### src/rtl/filter_pkg.sv
// Shared definitions for the filter datapath: tagged word layout, tag codes and sequencer states.
package filter_pkg;

   localparam int TAG_WIDTH  = 2;
   localparam int PIX_WIDTH  = 8;
   localparam int DATA_WIDTH = PIX_WIDTH + TAG_WIDTH;
   localparam int DIM_WIDTH  = 10;

   localparam logic [TAG_WIDTH-1:0] INVALID_TAG  = 2'd0;
   localparam logic [TAG_WIDTH-1:0] DATA_TAG0    = 2'd1;
   localparam logic [TAG_WIDTH-1:0] DATA_TAG1    = 2'd2;
   localparam logic [TAG_WIDTH-1:0] DATA_END_TAG = 2'd3;

   typedef enum logic [2:0] {
      ST_IDLE    = 3'd0,
      ST_REFRESH = 3'd1,
      ST_PRIME   = 3'd2,
      ST_STREAM  = 3'd3,
      ST_FLUSH   = 3'd4,
      ST_DONE    = 3'd5
   } ctrl_state_t;

   // Tag lives in the MSBs of every word crossing the filter boundary.
   function automatic logic [TAG_WIDTH-1:0] word_tag(input logic [DATA_WIDTH-1:0] word);
      return word[DATA_WIDTH-1 -: TAG_WIDTH];
   endfunction

endpackage

### src/rtl/filter_raster_cnt.sv
// Raster position counter: x wraps at width-1 and bumps y; flags the final position and odd lines.
module filter_raster_cnt
   import filter_pkg::*;
(
   input  logic                 clk,
   input  logic                 rst,
   input  logic                 clear,
   input  logic                 advance,
   input  logic [DIM_WIDTH-1:0] width,
   input  logic [DIM_WIDTH-1:0] height,
   output logic                 last,
   output logic                 odd
);

   logic [DIM_WIDTH-1:0] x;
   logic [DIM_WIDTH-1:0] y;
   logic                 line_end;

   assign line_end = (x == width - DIM_WIDTH'(1));
   assign last     = line_end && (y == height - DIM_WIDTH'(1));
   assign odd      = y[0];

   always_ff @(posedge clk) begin
      if (rst || clear) begin
         x <= '0;
         y <= '0;
      end else if (advance) begin
         if (last) begin
            x <= '0;
            y <= '0;
         end else if (line_end) begin
            x <= '0;
            y <= y + DIM_WIDTH'(1);
         end else begin
            x <= x + DIM_WIDTH'(1);
         end
      end
   end

endmodule

### src/rtl/filter_stream_ctrl.sv
// Frame sequencer feeding filter_unit: refresh, prime, gap-free raster stream, drain, report.
// Optional FILTER_CTRL_STATS_EN adds per-frame output-count and cycle-count statistics.
module filter_stream_ctrl
   import filter_pkg::*;
#(
   parameter int OPE_WIDTH     = 3,
   parameter int FLUSH_TIMEOUT = 4096
) (
   input  logic                  clk,
   input  logic                  rst,
   input  logic [DIM_WIDTH-1:0]  cfg_width,
   input  logic [DIM_WIDTH-1:0]  cfg_height,
   input  logic                  start,
   output logic                  busy,
   output logic                  done,
   input  logic [PIX_WIDTH-1:0]  src_data,
   input  logic                  src_valid,
   output logic                  src_ready,
   output logic [DATA_WIDTH-1:0] filt_data_in,
   output logic                  filt_refresh,
   output logic [DIM_WIDTH-1:0]  filt_image_width,
   input  logic [DATA_WIDTH-1:0] filt_data_out,
   output logic [PIX_WIDTH-1:0]  dst_data,
   output logic                  dst_valid,
   output logic                  dst_last,
   output logic                  err_underrun,
   output logic                  err_timeout,
   output logic                  err_cfg,
`ifdef FILTER_CTRL_STATS_EN
   output logic [19:0]           stat_out_count,
   output logic [31:0]           stat_cycles,
`endif
   output ctrl_state_t           dbg_state
);

   // Handshake: a source pixel moves when src_valid && src_ready at a rising edge;
   // src_ready is high for every STREAM cycle and the stream never waits on src_valid.

   localparam int PW = DIM_WIDTH + $clog2(OPE_WIDTH);
   localparam int TW = $clog2(FLUSH_TIMEOUT + 1);

   ctrl_state_t           state;
   ctrl_state_t           state_next;
   logic [DIM_WIDTH-1:0]  height_q;
   logic [PW-1:0]         prime_cnt;
   logic [PW-1:0]         prime_last;
   logic [TW-1:0]         flush_cnt;
   logic                  flush_expired;
   logic                  end_seen;
   logic                  cfg_ok;
   logic                  start_accept;
   logic                  rc_last;
   logic                  rc_odd;
   logic                  out_fire;
   logic [TAG_WIDTH-1:0]  out_tag;
   logic [DATA_WIDTH-1:0] stream_word;

   assign cfg_ok        = (cfg_width >= DIM_WIDTH'(2)) && (cfg_height != '0);
   assign start_accept  = (state == ST_IDLE) && start && cfg_ok;
   assign prime_last    = PW'(filt_image_width) * PW'(OPE_WIDTH - 1) - PW'(1);
   assign flush_expired = (flush_cnt == TW'(FLUSH_TIMEOUT - 1));
   assign out_tag       = word_tag(filt_data_out);
   assign end_seen      = (out_tag == DATA_END_TAG);
   assign out_fire      = ((state == ST_STREAM) || (state == ST_FLUSH)) && (out_tag != INVALID_TAG);
   assign dbg_state     = state;

   filter_raster_cnt u_raster (
      .clk     (clk),
      .rst     (rst),
      .clear   (start_accept),
      .advance (state == ST_STREAM),
      .width   (filt_image_width),
      .height  (height_q),
      .last    (rc_last),
      .odd     (rc_odd)
   );

   always_ff @(posedge clk) begin
      if (rst) state <= ST_IDLE;
      else     state <= state_next;
   end

   always_comb begin
      state_next = state;
      case (state)
         ST_IDLE:    if (start_accept) state_next = ST_REFRESH;
         ST_REFRESH: state_next = ST_PRIME;
         ST_PRIME:   if (prime_cnt == prime_last) state_next = ST_STREAM;
         ST_STREAM:  if (rc_last) state_next = ST_FLUSH;
         ST_FLUSH:   if (end_seen || flush_expired) state_next = ST_DONE;
         ST_DONE:    state_next = ST_IDLE;
         default:    state_next = ST_IDLE;
      endcase
   end

   always_comb begin
      busy         = (state != ST_IDLE);
      src_ready    = (state == ST_STREAM);
      filt_refresh = (state == ST_REFRESH);
      done         = (state == ST_DONE);
   end

   // A missing pixel becomes a bubble, except at the final position where END must still go out.
   always_comb begin
      stream_word = {INVALID_TAG, PIX_WIDTH'(0)};
      if (src_valid)
         stream_word = {(rc_last ? DATA_END_TAG : (rc_odd ? DATA_TAG1 : DATA_TAG0)), src_data};
      else if (rc_last)
         stream_word = {DATA_END_TAG, PIX_WIDTH'(0)};
   end

   always_ff @(posedge clk) begin
      if (rst) begin
         filt_image_width <= '0;
         height_q         <= '0;
         prime_cnt        <= '0;
         flush_cnt        <= '0;
         filt_data_in     <= '0;
         dst_data         <= '0;
         dst_valid        <= 1'b0;
         dst_last         <= 1'b0;
         err_underrun     <= 1'b0;
         err_timeout      <= 1'b0;
         err_cfg          <= 1'b0;
      end else begin
         if (start_accept) begin
            filt_image_width <= cfg_width;
            height_q         <= cfg_height;
            err_underrun     <= 1'b0;
            err_timeout      <= 1'b0;
            err_cfg          <= 1'b0;
         end else if ((state == ST_IDLE) && start) begin
            err_cfg <= 1'b1;
         end
         prime_cnt <= (state == ST_PRIME) ? prime_cnt + PW'(1) : '0;
         flush_cnt <= (state == ST_FLUSH) ? flush_cnt + TW'(1) : '0;
         if ((state == ST_FLUSH) && !end_seen && flush_expired) err_timeout <= 1'b1;
         if ((state == ST_STREAM) && !src_valid) err_underrun <= 1'b1;
         filt_data_in <= (state == ST_STREAM) ? stream_word : '0;
         dst_valid    <= out_fire;
         dst_last     <= out_fire && end_seen;
         dst_data     <= out_fire ? filt_data_out[PIX_WIDTH-1:0] : '0;
      end
   end

`ifdef FILTER_CTRL_STATS_EN
   always_ff @(posedge clk) begin
      if (rst || start_accept) begin
         stat_out_count <= '0;
         stat_cycles    <= '0;
      end else begin
         if (state != ST_IDLE) stat_cycles    <= stat_cycles + 32'd1;
         if (out_fire)         stat_out_count <= stat_out_count + 20'd1;
      end
   end
`endif

endmodule

### config.mk
export PLATFORM = asap7
export DESIGN_NAME = filter_stream_ctrl
export DESIGN_NICKNAME = d
export VERILOG_FILES = /design/src/rtl/filter_pkg.sv /design/src/rtl/filter_raster_cnt.sv /design/src/rtl/filter_stream_ctrl.sv
export SDC_FILE = /design/constraint.sdc
export NUM_CORES = 1
export LEC_CHECK = 0
export ABC_CLOCK_PERIOD_IN_PS = 651
export BUFFER_PORTS_ARGS = -buffer_cell BUFx2_ASAP7_75t_R
export CAP_MARGIN = 20
export CORE_MARGIN = 0.5
export CORE_UTILIZATION = 58
export CORNER = WC
export DETAILED_ROUTE_END_ITERATION = 8
export PLACE_DENSITY = 0.93
export SETUP_SLACK_MARGIN = 50.0
export SLEW_MARGIN = 20
export SYNTH_ARGS = -nofsm -noshare
export SYNTH_HDL_FRONTEND = slang
export SYNTH_SLANG_ARGS = --single-unit
### constraint.sdc
# times in ps, capacitances in fF
create_clock -name clk -period 651 [get_ports clk]
set_input_delay 0 -clock clk [delete_from_list [all_inputs] [get_ports clk]]
set_output_delay 0 -clock clk [all_outputs]
set_load 2 [all_outputs]
==> impl_metrics.py, run 1 <==
metrics = {
    "logic_synthesis": {
        "ys_ff_latch": 91,
        "syn_nets": 616,
        "ys_seq_area_share_pct": 36.2,
        "async_reset_ff_share_pct": 0,
        "yosysUniqueCellTypes": 38,
        "synth.area.top_cells": "DFFHQNx1 (36%), NAND2x1 (5.5%), AND3x1 (5.1%), AND2x2 (4.9%), XOR2x2 (4.6%)",
        "synth_area_um2": 73.3,
        "ys.flop_type": "DFFHQNx1",
        "yosys_warnings": 1,
        "syn_area_per_cell_um2": 0.128,
        "yosysTopAreaCell": "DFFHQNx1",
        "syn_inst": 574,
        "synth_top_area_share_pct": 36.2,
    },
    "status": {
        "status": "complete, no violations",
    },
    "timing": {
        "fin_setup_tns_ps": 0,
        "min_period_over_period_pct": 91.0,
        "fin_crit_ps": 593,
        "tightest_slew_ps": 218,
        "fmax_ghz": 1.69,
        "slew_violations": 0,
        "hold_slack_ps": 7.06,
        "setup_viol": 0,
        "setup_slack_ps": 58.4,
        "rsz0062_at_grt": "false",
        "hold_violations": 0,
        "finClkSkew_ps": 9.39,
        "slew_headroom_pct": 31.9,
    },
    "global_routing": {
        "grt_use_total_pct": 13.6,
        "overflow": 0,
        "first_global_vias": 5538,
        "grt_max_degree": 28,
        "grt_pass1_wl_mm": 2.62,
    },
    "placed_design": {
        "gp_congestion": 0.537,
        "port-buffer-count": 81,
        "dp_hpwl_mm": 1.02,
        "pre_cts_slack_ps": 57.8,
        "dp_cells": 686,
    },
    "floorplan": {
        "die_w_um": 12.2,
        "die_h_um": 12.2,
        "die-area_um2": 150,
        "num_rows": 41,
        "io-pin-count": 82,
        "core-area_um2": 124,
        "initial_utilization_pct": 59.2,
    },
    "route": {
        "viasPerCell": 7.07,
        "route.m4.wl_um": 172,
        "drc_errors": 0,
        "firstDrtPassIters": 4,
        "m2Wirelength_um": 539,
        "wl_m3_um": 934,
        "post_drt_wl_per_cell_um": 2.03,
        "drt.antenna.violating_nets": 0,
        "num_vias": 5927,
        "wl_mm": 1.70,
        "initialDrtViolationCount": 128,
    },
    "clock_tree": {
        "cts_inserted_buffers": 9,
        "root_buffer": "BUFx4",
        "cts_tree": "done",
        "h-tree-depth": 3,
        "cts_max_path_buffers": 2,
        "clk_latency_ps": 101,
        "cts.sink_count": 91,
        "clk_pin_slew_worst_paths_ps": 49,
    },
    "final_layout": {
        "final_nets": 793,
        "fin_cells": 838,
        "fill_cells": 491,
        "drive_above_1_share_pct": 51.2,
        "n_antenna_cell": 0,
        "area_growth_syn_to_layout_pct": 22.8,
    },
    "power": {
        "powerDensity_nw_per_um2": 5360,
        "peakVddDrop_mv": 3.63,
        "leakage_uw": 1.15,
    },
    "worst_setup_path": {
        "critPathKind": "reg -> reg",
        "cp_top_family": "simple AND/OR/NAND/NOR gates",
        "cp.arrival_ps": 670,
        "cp_cell_sequence": "AND4x2 -> NAND2x1 -> OR5x1 -> AND5x2 -> NAND2x2 -> OA21x2 -> AND3x1",
        "cpMaxStageDelayCell": "DFFHQNx1",
        "crit_path_max_incr_delay_ps": 124,
        "cp-start-kind": "register",
        "required_ps": 728,
        "crit_path_end_kind": "register",
        "critical_path_peak_fanout": 19,
        "crit_buf_inv": 0,
    },
    "run": {
        "maxCapViolations": 0,
    },
    "min_path": {
        "worstHoldPathType": "in -> reg",
    },
}
## what timing repair did
item	4_1_cts	5_1_grt
resized for setup	0	1
endpoints found under the setup margin	0	18
setup buffers	0	4
hold buffers	126	6
endpoints found under the hold margin	44	6
## cells in the final DEF, fill, tap and decap left out, types with 2 or more instances in the layout
cell / n
AO21x1: 22
AND5x1: 5
AOI211x1: 4
OR3x1: 23
OA21x2: 10
NAND2x1: 46
BUFx2: 220
AO221x1: 2
XNOR2x2: 17
OAI21x1: 17
NAND3x1: 6
AO22x1: 3
NOR2x1: 14
AND4x1: 7
XOR2x2: 21
DFFHQNx1: 91
CKINVDCx6p67: 2
XNOR2x1: 2
OR4x1: 13
OR5x1: 8
OR2x2: 24
AND3x1: 43
OA31x2: 2
INVx3: 2
OA211x2: 28
INVx1: 58
AO32x1: 2
BUFx4: 9
AND2x2: 41
## worst register-to-register path, stage by stage, from the launching register on
cell      delay (ps)
DFFHQNx1         124
AND4x2            95
NAND2x1           28
OR5x1             78
AND5x2            52
NAND2x2           67
OA21x2            80
AND3x1            47
## metal layers
metal | up-vias | track usage [%] | share of wire [%]
M1 | 2261 | - | -
M2 | 3136 | 27.7 | 32
M4 | 75 | 3.75 | 10
M5 | 0 | 4.10 | 3.0
M3 | 455 | 30.5 | 55
M6 | 0 | 0 | 0
M7 | - | 0 | 0
## synthesized netlist by cell type, types with 2 or more instances
master / count
OR3x1: 23
BUFx6f: 7
AND4x1: 8
NOR2x1: 14
XNOR2x1: 2
INVx1: 58
OA21x2: 10
OAI21x1: 17
XOR2x2: 21
OR4x1: 13
BUFx3: 9
OR5x1: 8
XNOR2x2: 17
AO32x1: 2
OA211x2: 28
NAND3x1: 6
AND2x2: 41
DFFHQNx1: 91
OA31x2: 2
OR2x2: 24
AOI211x1: 4
NAND2x1: 46
AO21x1: 22
AND3x1: 43
AND5x1: 5
AO22x1: 3
AO221x1: 2
BUFx2: 38
## state kept, by name, indices dropped and copies added (netlist names)
name and count:
dst_valid 1, height_q 10, dbg_state 3, u_raster.x 10
err_timeout 1, prime_cnt 12, filt_image_width 10, dst_data 8
err_underrun 1, err_cfg 1, u_raster.y 10, filt_data_in 10
flush_cnt 13, dst_last 1
## layout make-up
cell class / instances / area, um2 / area share, %
Multi-Input combinational cell: 369 / 39.5 / 43.9
Sequential cell: 91 / 26.5 / 29.5
Timing Repair Buffer: 221 / 16.1 / 17.9
Inverter: 59 / 2.61 / 2.90
Tap cell: 82 / 2.39 / 2.66
Clock inverter: 6 / 1.53 / 1.70
Clock buffer: 10 / 1.36 / 1.51
## per-stage QoR
step / area (um2) / power (uW) / utilization, %
2_1_floorplan: 73.3 / 358 / -
3_3_place_gp: 77.2 / 366 / 62.4
3_5_place_dp: 77.2 / 370 / 62.4
4_1_cts: 89.3 / 471 / 72.1
5_1_grt: 90.0 / 493 / 72.8
6_report: 90.0 / 482 / 72.8
## where the power goes
group	total [uW]	switching, uW	internal [uW]
combinational	220	99.0	120
sequential	172	19.9	152
clock	91.2	53.3	37.9
total	482	172	309
## logic make-up after synthesis
logic type,share of synthesized area [%]
compound gates,14.9
buf+inv,9.96
simple gates,30.2
xor+xnor,8.79
flops,36.2
## path summary, 6_finish.rpt
| kind | depth (start not counted) | to | startpoint | slack (ps) |
|---|---|---|---|---|
| setup / recovery | 7 | u_raster.x[8]$_SDFFE_PP0P_ | filt_image_width[2]$_SDFFE_PP0P_ | 58 |
| hold / removal | 5 | filt_data_in[1]$_SDFF_PP0_ | src_data[1] | 7 |
| setup reg to reg | 7 | u_raster.x[8]$_SDFFE_PP0P_ | filt_image_width[2]$_SDFFE_PP0P_ | 58 |
| hold reg to reg | 2 | err_timeout$_SDFFE_PP0P_ | err_timeout$_SDFFE_PP0P_ | 98 |
Note: power is estimated with default switching activity, not from simulation.
==> inputs of run 2 (changes only) <==
--- a/config.mk
+++ b/config.mk
@@ -9,10 +9,11 @@
 export BUFFER_PORTS_ARGS = -buffer_cell BUFx2_ASAP7_75t_R
 export CAP_MARGIN = 20
 export CORE_MARGIN = 0.5
-export CORE_UTILIZATION = 58
+export CORE_UTILIZATION = 59
 export CORNER = WC
+export CTS_BUF_LIST = BUFx8_ASAP7_75t_R
 export DETAILED_ROUTE_END_ITERATION = 8
-export PLACE_DENSITY = 0.93
+export PLACE_DENSITY = 0.94
 export SETUP_SLACK_MARGIN = 50.0
 export SLEW_MARGIN = 20
 export SYNTH_ARGS = -nofsm -noshare
==> impl_metrics.py, run 2 (synthesis gave the netlist of run 1 again) <==
metrics = {
    "route": {
        "num_vias": 5641,
        "drt.antenna.violating_nets": 0,
        "initialDrtViolationCount": 118,
        "post_drt_wl_per_cell_um": 2.03,
        "wl_mm": 1.61,
        "drc_errors": 0,
        "firstDrtPassIters": 4,
        "viasPerCell": 7.11,
    },
    "worst_setup_path": {
        "crit_path_end_kind": "register",
        "critPathKind": "reg -> reg",
        "cp.arrival_ps": 631,
        "cp-start-kind": "register",
        "critical_path_peak_fanout": 14,
        "required_ps": 709,
        "ff2ff_setup_slack_ps": 79,
    },
    "clock_tree": {
        "root_buffer": "BUFx8",
        "cts_max_path_buffers": 2,
        "h-tree-depth": 3,
        "cts_tree": "done",
        "cts_inserted_buffers": 9,
        "clk_latency_ps": 81,
        "clk_pin_slew_worst_paths_ps": 29,
        "cts.sink_count": 91,
    },
    "power": {
        "powerDensity_nw_per_um2": 5480,
        "finalPower_uw": 477,
        "peakVddDrop_mv": 3.63,
        "leakage_uw": 1.09,
    },
    "placed_design": {
        "dp_hpwl_mm": 1.01,
        "placed_cell_area_um2": 77.3,
        "gp_congestion": 0.565,
        "pre_cts_slack_ps": 63.9,
        "port-buffer-count": 81,
    },
    "global_routing": {
        "grt_pass1_wl_mm": 2.50,
        "grt_max_degree": 28,
        "grt_use_total_pct": 13.2,
        "first_global_vias": 5317,
        "overflow": 0,
    },
    "final_layout": {
        "finalInstanceArea_um2": 87.1,
        "mostFrequentLayoutCell": "BUFx2",
        "n_antenna_cell": 0,
        "drive_above_1_share_pct": 48.1,
        "final_cell_mix": "BUFx2 (174), DFFHQNx1 (91), INVx1 (58), NAND2x1 (46), AND3x1 (43)",
        "multi_input_area_um2": 39.5,
        "final_nets": 748,
        "fill_cells": 488,
        "top_register": "flush_cnt",
        "seqCellArea_um2": 26.5,
        "area_growth_syn_to_layout_pct": 18.9,
        "reg_top3": "flush_cnt x13, prime_cnt x12",
        "largest_reg_flops": 13,
    },
    "timing": {
        "fin_setup_tns_ps": 0,
        "hold_violations": 0,
        "finClkSkew_ps": 5.29,
        "fmax_ghz": 1.75,
        "tightest_slew_ps": 217,
        "setup_slack_ps": 78.7,
        "min_period_over_period_pct": 87.9,
        "rsz0062_at_grt": "false",
        "slew_headroom_pct": 32.3,
        "setup_viol": 0,
        "slew_violations": 0,
        "hold_slack_ps": 3.33,
        "fin_crit_ps": 572,
    },
    "status": {
        "status": "complete, no violations",
    },
    "floorplan": {
        "die_h_um": 12.1,
        "num_rows": 41,
        "io-pin-count": 82,
        "die-area_um2": 148,
        "initial_utilization_pct": 59.8,
        "die_w_um": 12.1,
        "core-area_um2": 123,
    },
    "run": {
        "maxCapViolations": 0,
    },
    "min_path": {
        "worstHoldPathType": "in -> reg",
    },
}
-- run 2: worst paths after layout --
path,cells after the start,end,startpoint
setup / recovery,7,u_raster.x[6]$_SDFFE_PP0P_,filt_image_width[0]$_SDFFE_PP0P_
hold / removal,4,dst_data[7]$_SDFF_PP0_,filt_data_out[7]
setup reg to reg,7,u_raster.x[6]$_SDFFE_PP0P_,filt_image_width[0]$_SDFFE_PP0P_
hold reg to reg,2,flush_cnt[10]$_SDFF_PP0_,flush_cnt[10]$_SDFF_PP0_
-- run 2: worst max-delay path, stage by stage, from the launching register on --
cell and delay [ps]:
DFFHQNx1 115, AND4x2 96, NAND2x1 25, OR5x1 82, AND5x2 55, NAND2x2 51
OA21x2 72, AND3x1 50
-- run 2: area by class of cell --
class | count | share of cell area (%)
multi-input combinational | 369 | 45.3
sequential | 91 | 30.5
timing repair buffer | 176 | 14.8
inverter | 59 | 3.00
tap | 82 | 2.74
clock buffer | 10 | 2.01
clock inverter | 6 | 1.66
-- run 2: repair_timing --
item                                    in CTS  in global routing
setup buffers                                0                  6
endpoints found under the setup margin       0                 18
hold endpoints to repair                    43                  2
resized for setup                            0                  1
hold buffers                                82                  2
-- run 2: routing by layer --
metal | routed length (um) | track usage [%] | up-vias
M1 | - | - | 2172
M4 | 145 | 3.07 | 66
M6 | 4 | 0.913 | 0
M5 | 64 | 5.11 | 2
M2 | 519 | 26.2 | 3013
M7 | 0 | 0 | -
M3 | 879 | 29.3 | 388
-- run 2: per-stage QoR --
step,std cells,utilization [%]
finish,793,71.1
global route,793,71.1
floorplan,574,-
detailed placement,687,63.1
global placement,687,63.1
CTS,785,70.5
-- run 2: report_power, final --
group          internal, uW  switching (uW)  leakage [uW]
Combinational           111            95.3         0.810
Sequential              153            19.3         0.235
Clock                  46.0            51.9        0.0440
Total                   310             166          1.09
==> inputs of run 3 (changes only) <==
--- a/config.mk
+++ b/config.mk
@@ -18,4 +18,6 @@
 export SLEW_MARGIN = 20
 export SYNTH_ARGS = -nofsm -noshare
 export SYNTH_HDL_FRONTEND = slang
+export SYNTH_HIERARCHICAL = 1
+export SYNTH_MINIMUM_KEEP_SIZE = 0
 export SYNTH_SLANG_ARGS = --single-unit
==> impl_metrics.py, run 3 <==
metrics = {
    "final_layout": {
        "area_growth_syn_to_layout_pct": 20.1,
        "top_register": "flush_cnt",
        "largest_reg_flops": 13,
        "multi_input_area_um2": 37.0,
        "mostFrequentLayoutCell": "BUFx2",
        "drive_above_1_share_pct": 50.1,
        "seqCellArea_um2": 26.5,
        "n_antenna_cell": 0,
        "final_cell_mix": "BUFx2 (164), DFFHQNx1 (91), INVx1 (69), AND3x1 (51), AND2x2 (32)",
        "fin_cells": 773,
        "reg_top3": "flush_cnt x13, prime_cnt x12",
        "fill_cells": 488,
        "final_nets": 730,
    },
    "global_routing": {
        "first_global_vias": 5154,
        "grt_use_total_pct": 13.5,
        "overflow": 0,
        "grt_pass1_wl_mm": 2.39,
        "grt_max_degree": 27,
    },
    "floorplan": {
        "io-pin-count": 82,
        "initial_utilization_pct": 59.6,
        "die_h_um": 11.9,
        "die_w_um": 11.9,
        "core-area_um2": 117,
        "num_rows": 40,
        "die-area_um2": 141,
    },
    "logic_synthesis": {
        "async_reset_ff_share_pct": 0,
        "syn_nets": 591,
        "synth_comb_area_leader": "simple AND/OR/NAND/NOR gates",
        "synth_area_um2": 69.5,
        "yosysTopAreaCell": "DFFHQNx1",
        "synth-simple-area-share_pct": 30.1,
        "synth_top_area_share_pct": 38.2,
        "syn_area_per_cell_um2": 0.127,
        "yosys_warnings": 33,
        "ys.flop_type": "DFFHQNx1",
        "synth_adder_area_share_pct": 0,
        "ys_seq_area_share_pct": 38.2,
        "synth.most_common_cell": "DFFHQNx1",
        "synth_compound_area_share_pct": 13.0,
        "synth_common_cells": "DFFHQNx1 (91), INVx1 (75), AND3x1 (51)",
        "yosysUniqueCellTypes": 39,
        "synthXorXnorAreaFrac_pct": 10.2,
        "synth.area.top_cells": "DFFHQNx1 (38%), AND3x1 (6.4%), XNOR2x2 (5.3%), INVx1 (4.7%), XOR2x2 (4.4%)",
        "ys_ff_latch": 91,
        "syn_inst": 549,
    },
    "timing": {
        "slew_violations": 0,
        "finClkSkew_ps": 6.09,
        "fin_crit_ps": 622,
        "hold_slack_ps": 2.28,
        "min_period_over_period_pct": 95.5,
        "fmax_ghz": 1.61,
        "fin_setup_tns_ps": 0,
        "setup_slack_ps": 29.0,
        "rsz0062_at_grt": "true",
        "hold_violations": 0,
        "setup_viol": 0,
        "tightest_slew_ps": 239,
        "slew_headroom_pct": 25.3,
    },
    "route": {
        "firstDrtPassIters": 4,
        "drc_errors": 0,
        "post_drt_wl_per_cell_um": 1.97,
        "viasPerCell": 7.01,
        "drt.antenna.violating_nets": 0,
        "wl_m3_um": 811,
        "route.m4.wl_um": 152,
        "m2Wirelength_um": 489,
        "initialDrtViolationCount": 107,
        "wl_mm": 1.52,
        "num_vias": 5421,
    },
    "clock_tree": {
        "cts.sink_count": 91,
        "cts_inserted_buffers": 9,
        "cts_max_path_buffers": 2,
        "h-tree-depth": 3,
        "clk_latency_ps": 79,
        "clk_pin_slew_worst_paths_ps": 25,
        "cts_tree": "done",
        "root_buffer": "BUFx8",
    },
    "power": {
        "powerDensity_nw_per_um2": 5650,
        "leakage_uw": 1.11,
        "peakVddDrop_mv": 3.27,
        "finalPower_uw": 472,
    },
    "worst_setup_path": {
        "rr_worst_depth": 12,
        "ff2ff_setup_slack_ps": 29,
        "worstReg2RegStart": "filt_image_width[4]$_SDFFE_PP0P_",
        "cp.arrival_ps": 694,
        "crit_path_end_kind": "register",
        "r2r-end": "dbg_state[0]$_SDFFE_PP0P_",
        "cp-start-kind": "register",
        "required_ps": 723,
        "critical_path_peak_fanout": 7,
        "critPathKind": "reg -> reg",
    },
    "status": {
        "status": "complete, no violations",
    },
    "placed_design": {
        "dp_cells": 695,
        "gp_congestion": 0.572,
        "port-buffer-count": 81,
        "dp_hpwl_um": 977,
        "pre_cts_slack_ps": 20.9,
    },
    "min_path": {
        "worstHoldPathType": "in -> reg",
        "min_path_cells": 4,
        "holdCritStartpoint": "filt_data_out[9]",
        "hold-path-endpoint": "err_timeout$_SDFFE_PP0P_",
    },
    "run": {
        "maxCapViolations": 0,
    },
}
## run 3: cell count changes in the layout (fill, tap and decap cells not counted), sizes merged, moves of 4 or more
cell,delta
INV,+19
NAND2,-17
AO21,-11
BUF,-10
OR2,+9
AND2,-8
AND3,+8
XNOR2,+6
NAND3,-5
OR3,+5
AOI211,-4
CKINVDC,-4
OAI21,-4
## run 3: report_power, final
| part | switching [uW] | internal [uW] | leakage (uW) |
|---|---|---|---|
| logic | 104 | 113 | 0.833 |
| registers | 9.45 | 155 | 0.235 |
| clock network | 43.2 | 46.1 | 0.0388 |
| total | 156 | 314 | 1.11 |
## run 3: through the flow
step	instance area [um2]	util, %
5_1_grt	83.5	71.6
3_5_place_dp	76.7	65.8
2_1_floorplan	69.6	-
6_report	83.5	71.6
4_1_cts	82.9	71.1
3_3_place_gp	76.7	65.8
## run 3: logic make-up (layout without fill, tap and decap cells)
| group | after synthesis | in the layout |
|---|---|---|
| AOI/OAI and AO/OA | 76 | 76 |
| xor gates and xnor gates | 44 | 44 |
| buffers and inverters | 112 | 256 |
| DFF | 91 | 91 |
| and+or+nand+nor | 226 | 226 |
## run 3: worst max-delay path by stage
stage	slack (ps)	end	start	depth (start not counted)
2_1_floorplan	-4	dbg_state[0]$_SDFFE_PP0P_	height_q[3]$_SDFFE_PP0P_	12
3_3_place_gp	27	dbg_state[0]$_SDFFE_PP0P_	height_q[4]$_SDFFE_PP0P_	12
3_5_place_dp	21	dbg_state[0]$_SDFFE_PP0P_	height_q[4]$_SDFFE_PP0P_	12
4_1_cts	32	dbg_state[0]$_SDFFE_PP0P_	height_q[3]$_SDFFE_PP0P_	12
5_1_grt	26	dbg_state[0]$_SDFFE_PP0P_	filt_image_width[4]$_SDFFE_PP0P_	12
6_report	29	dbg_state[0]$_SDFFE_PP0P_	filt_image_width[4]$_SDFFE_PP0P_	12
## run 3: cell type report
class | instances | share of cell area, %
clock buffers | 11 | 2.30
clock inverters | 5 | 0.297
inverters | 75 | 4.09
multi-input cells | 346 | 44.3
flip-flops and latches | 91 | 31.8
well taps | 80 | 2.79
repair buffers | 165 | 14.4
## run 3: per-layer routing
metal / track usage (%) / part of all wire, % / vias up
M7: 0 / 0 / -
M6: 0 / 0 / 0
M5: 4.81 / 4.6 / 0
M4: 3.81 / 10 / 95
M3: 29.6 / 53 / 415
M2: 27.3 / 32 / 2815
M1: - / - / 2096
## run 3: timing repair
action                     CTS  global route
hold buffers                49             1
gates resized for setup      2             3
setup endpoints to repair    1             3
setup buffers                5             7
pin swaps                    7             6
hold endpoints to repair    25             1
## run 3: critical path: stages, from the launching register on
cell	delay, ps
DFFHQNx1	88
INVx2	30
OR5x1	83
OR3x1	58
AND4x1	34
OR3x1	62
NAND2x1	43
NOR2x1	31
OR2x2	42
OA21x2	27
OA21x2	27
OA211x2	53
OA21x2	38
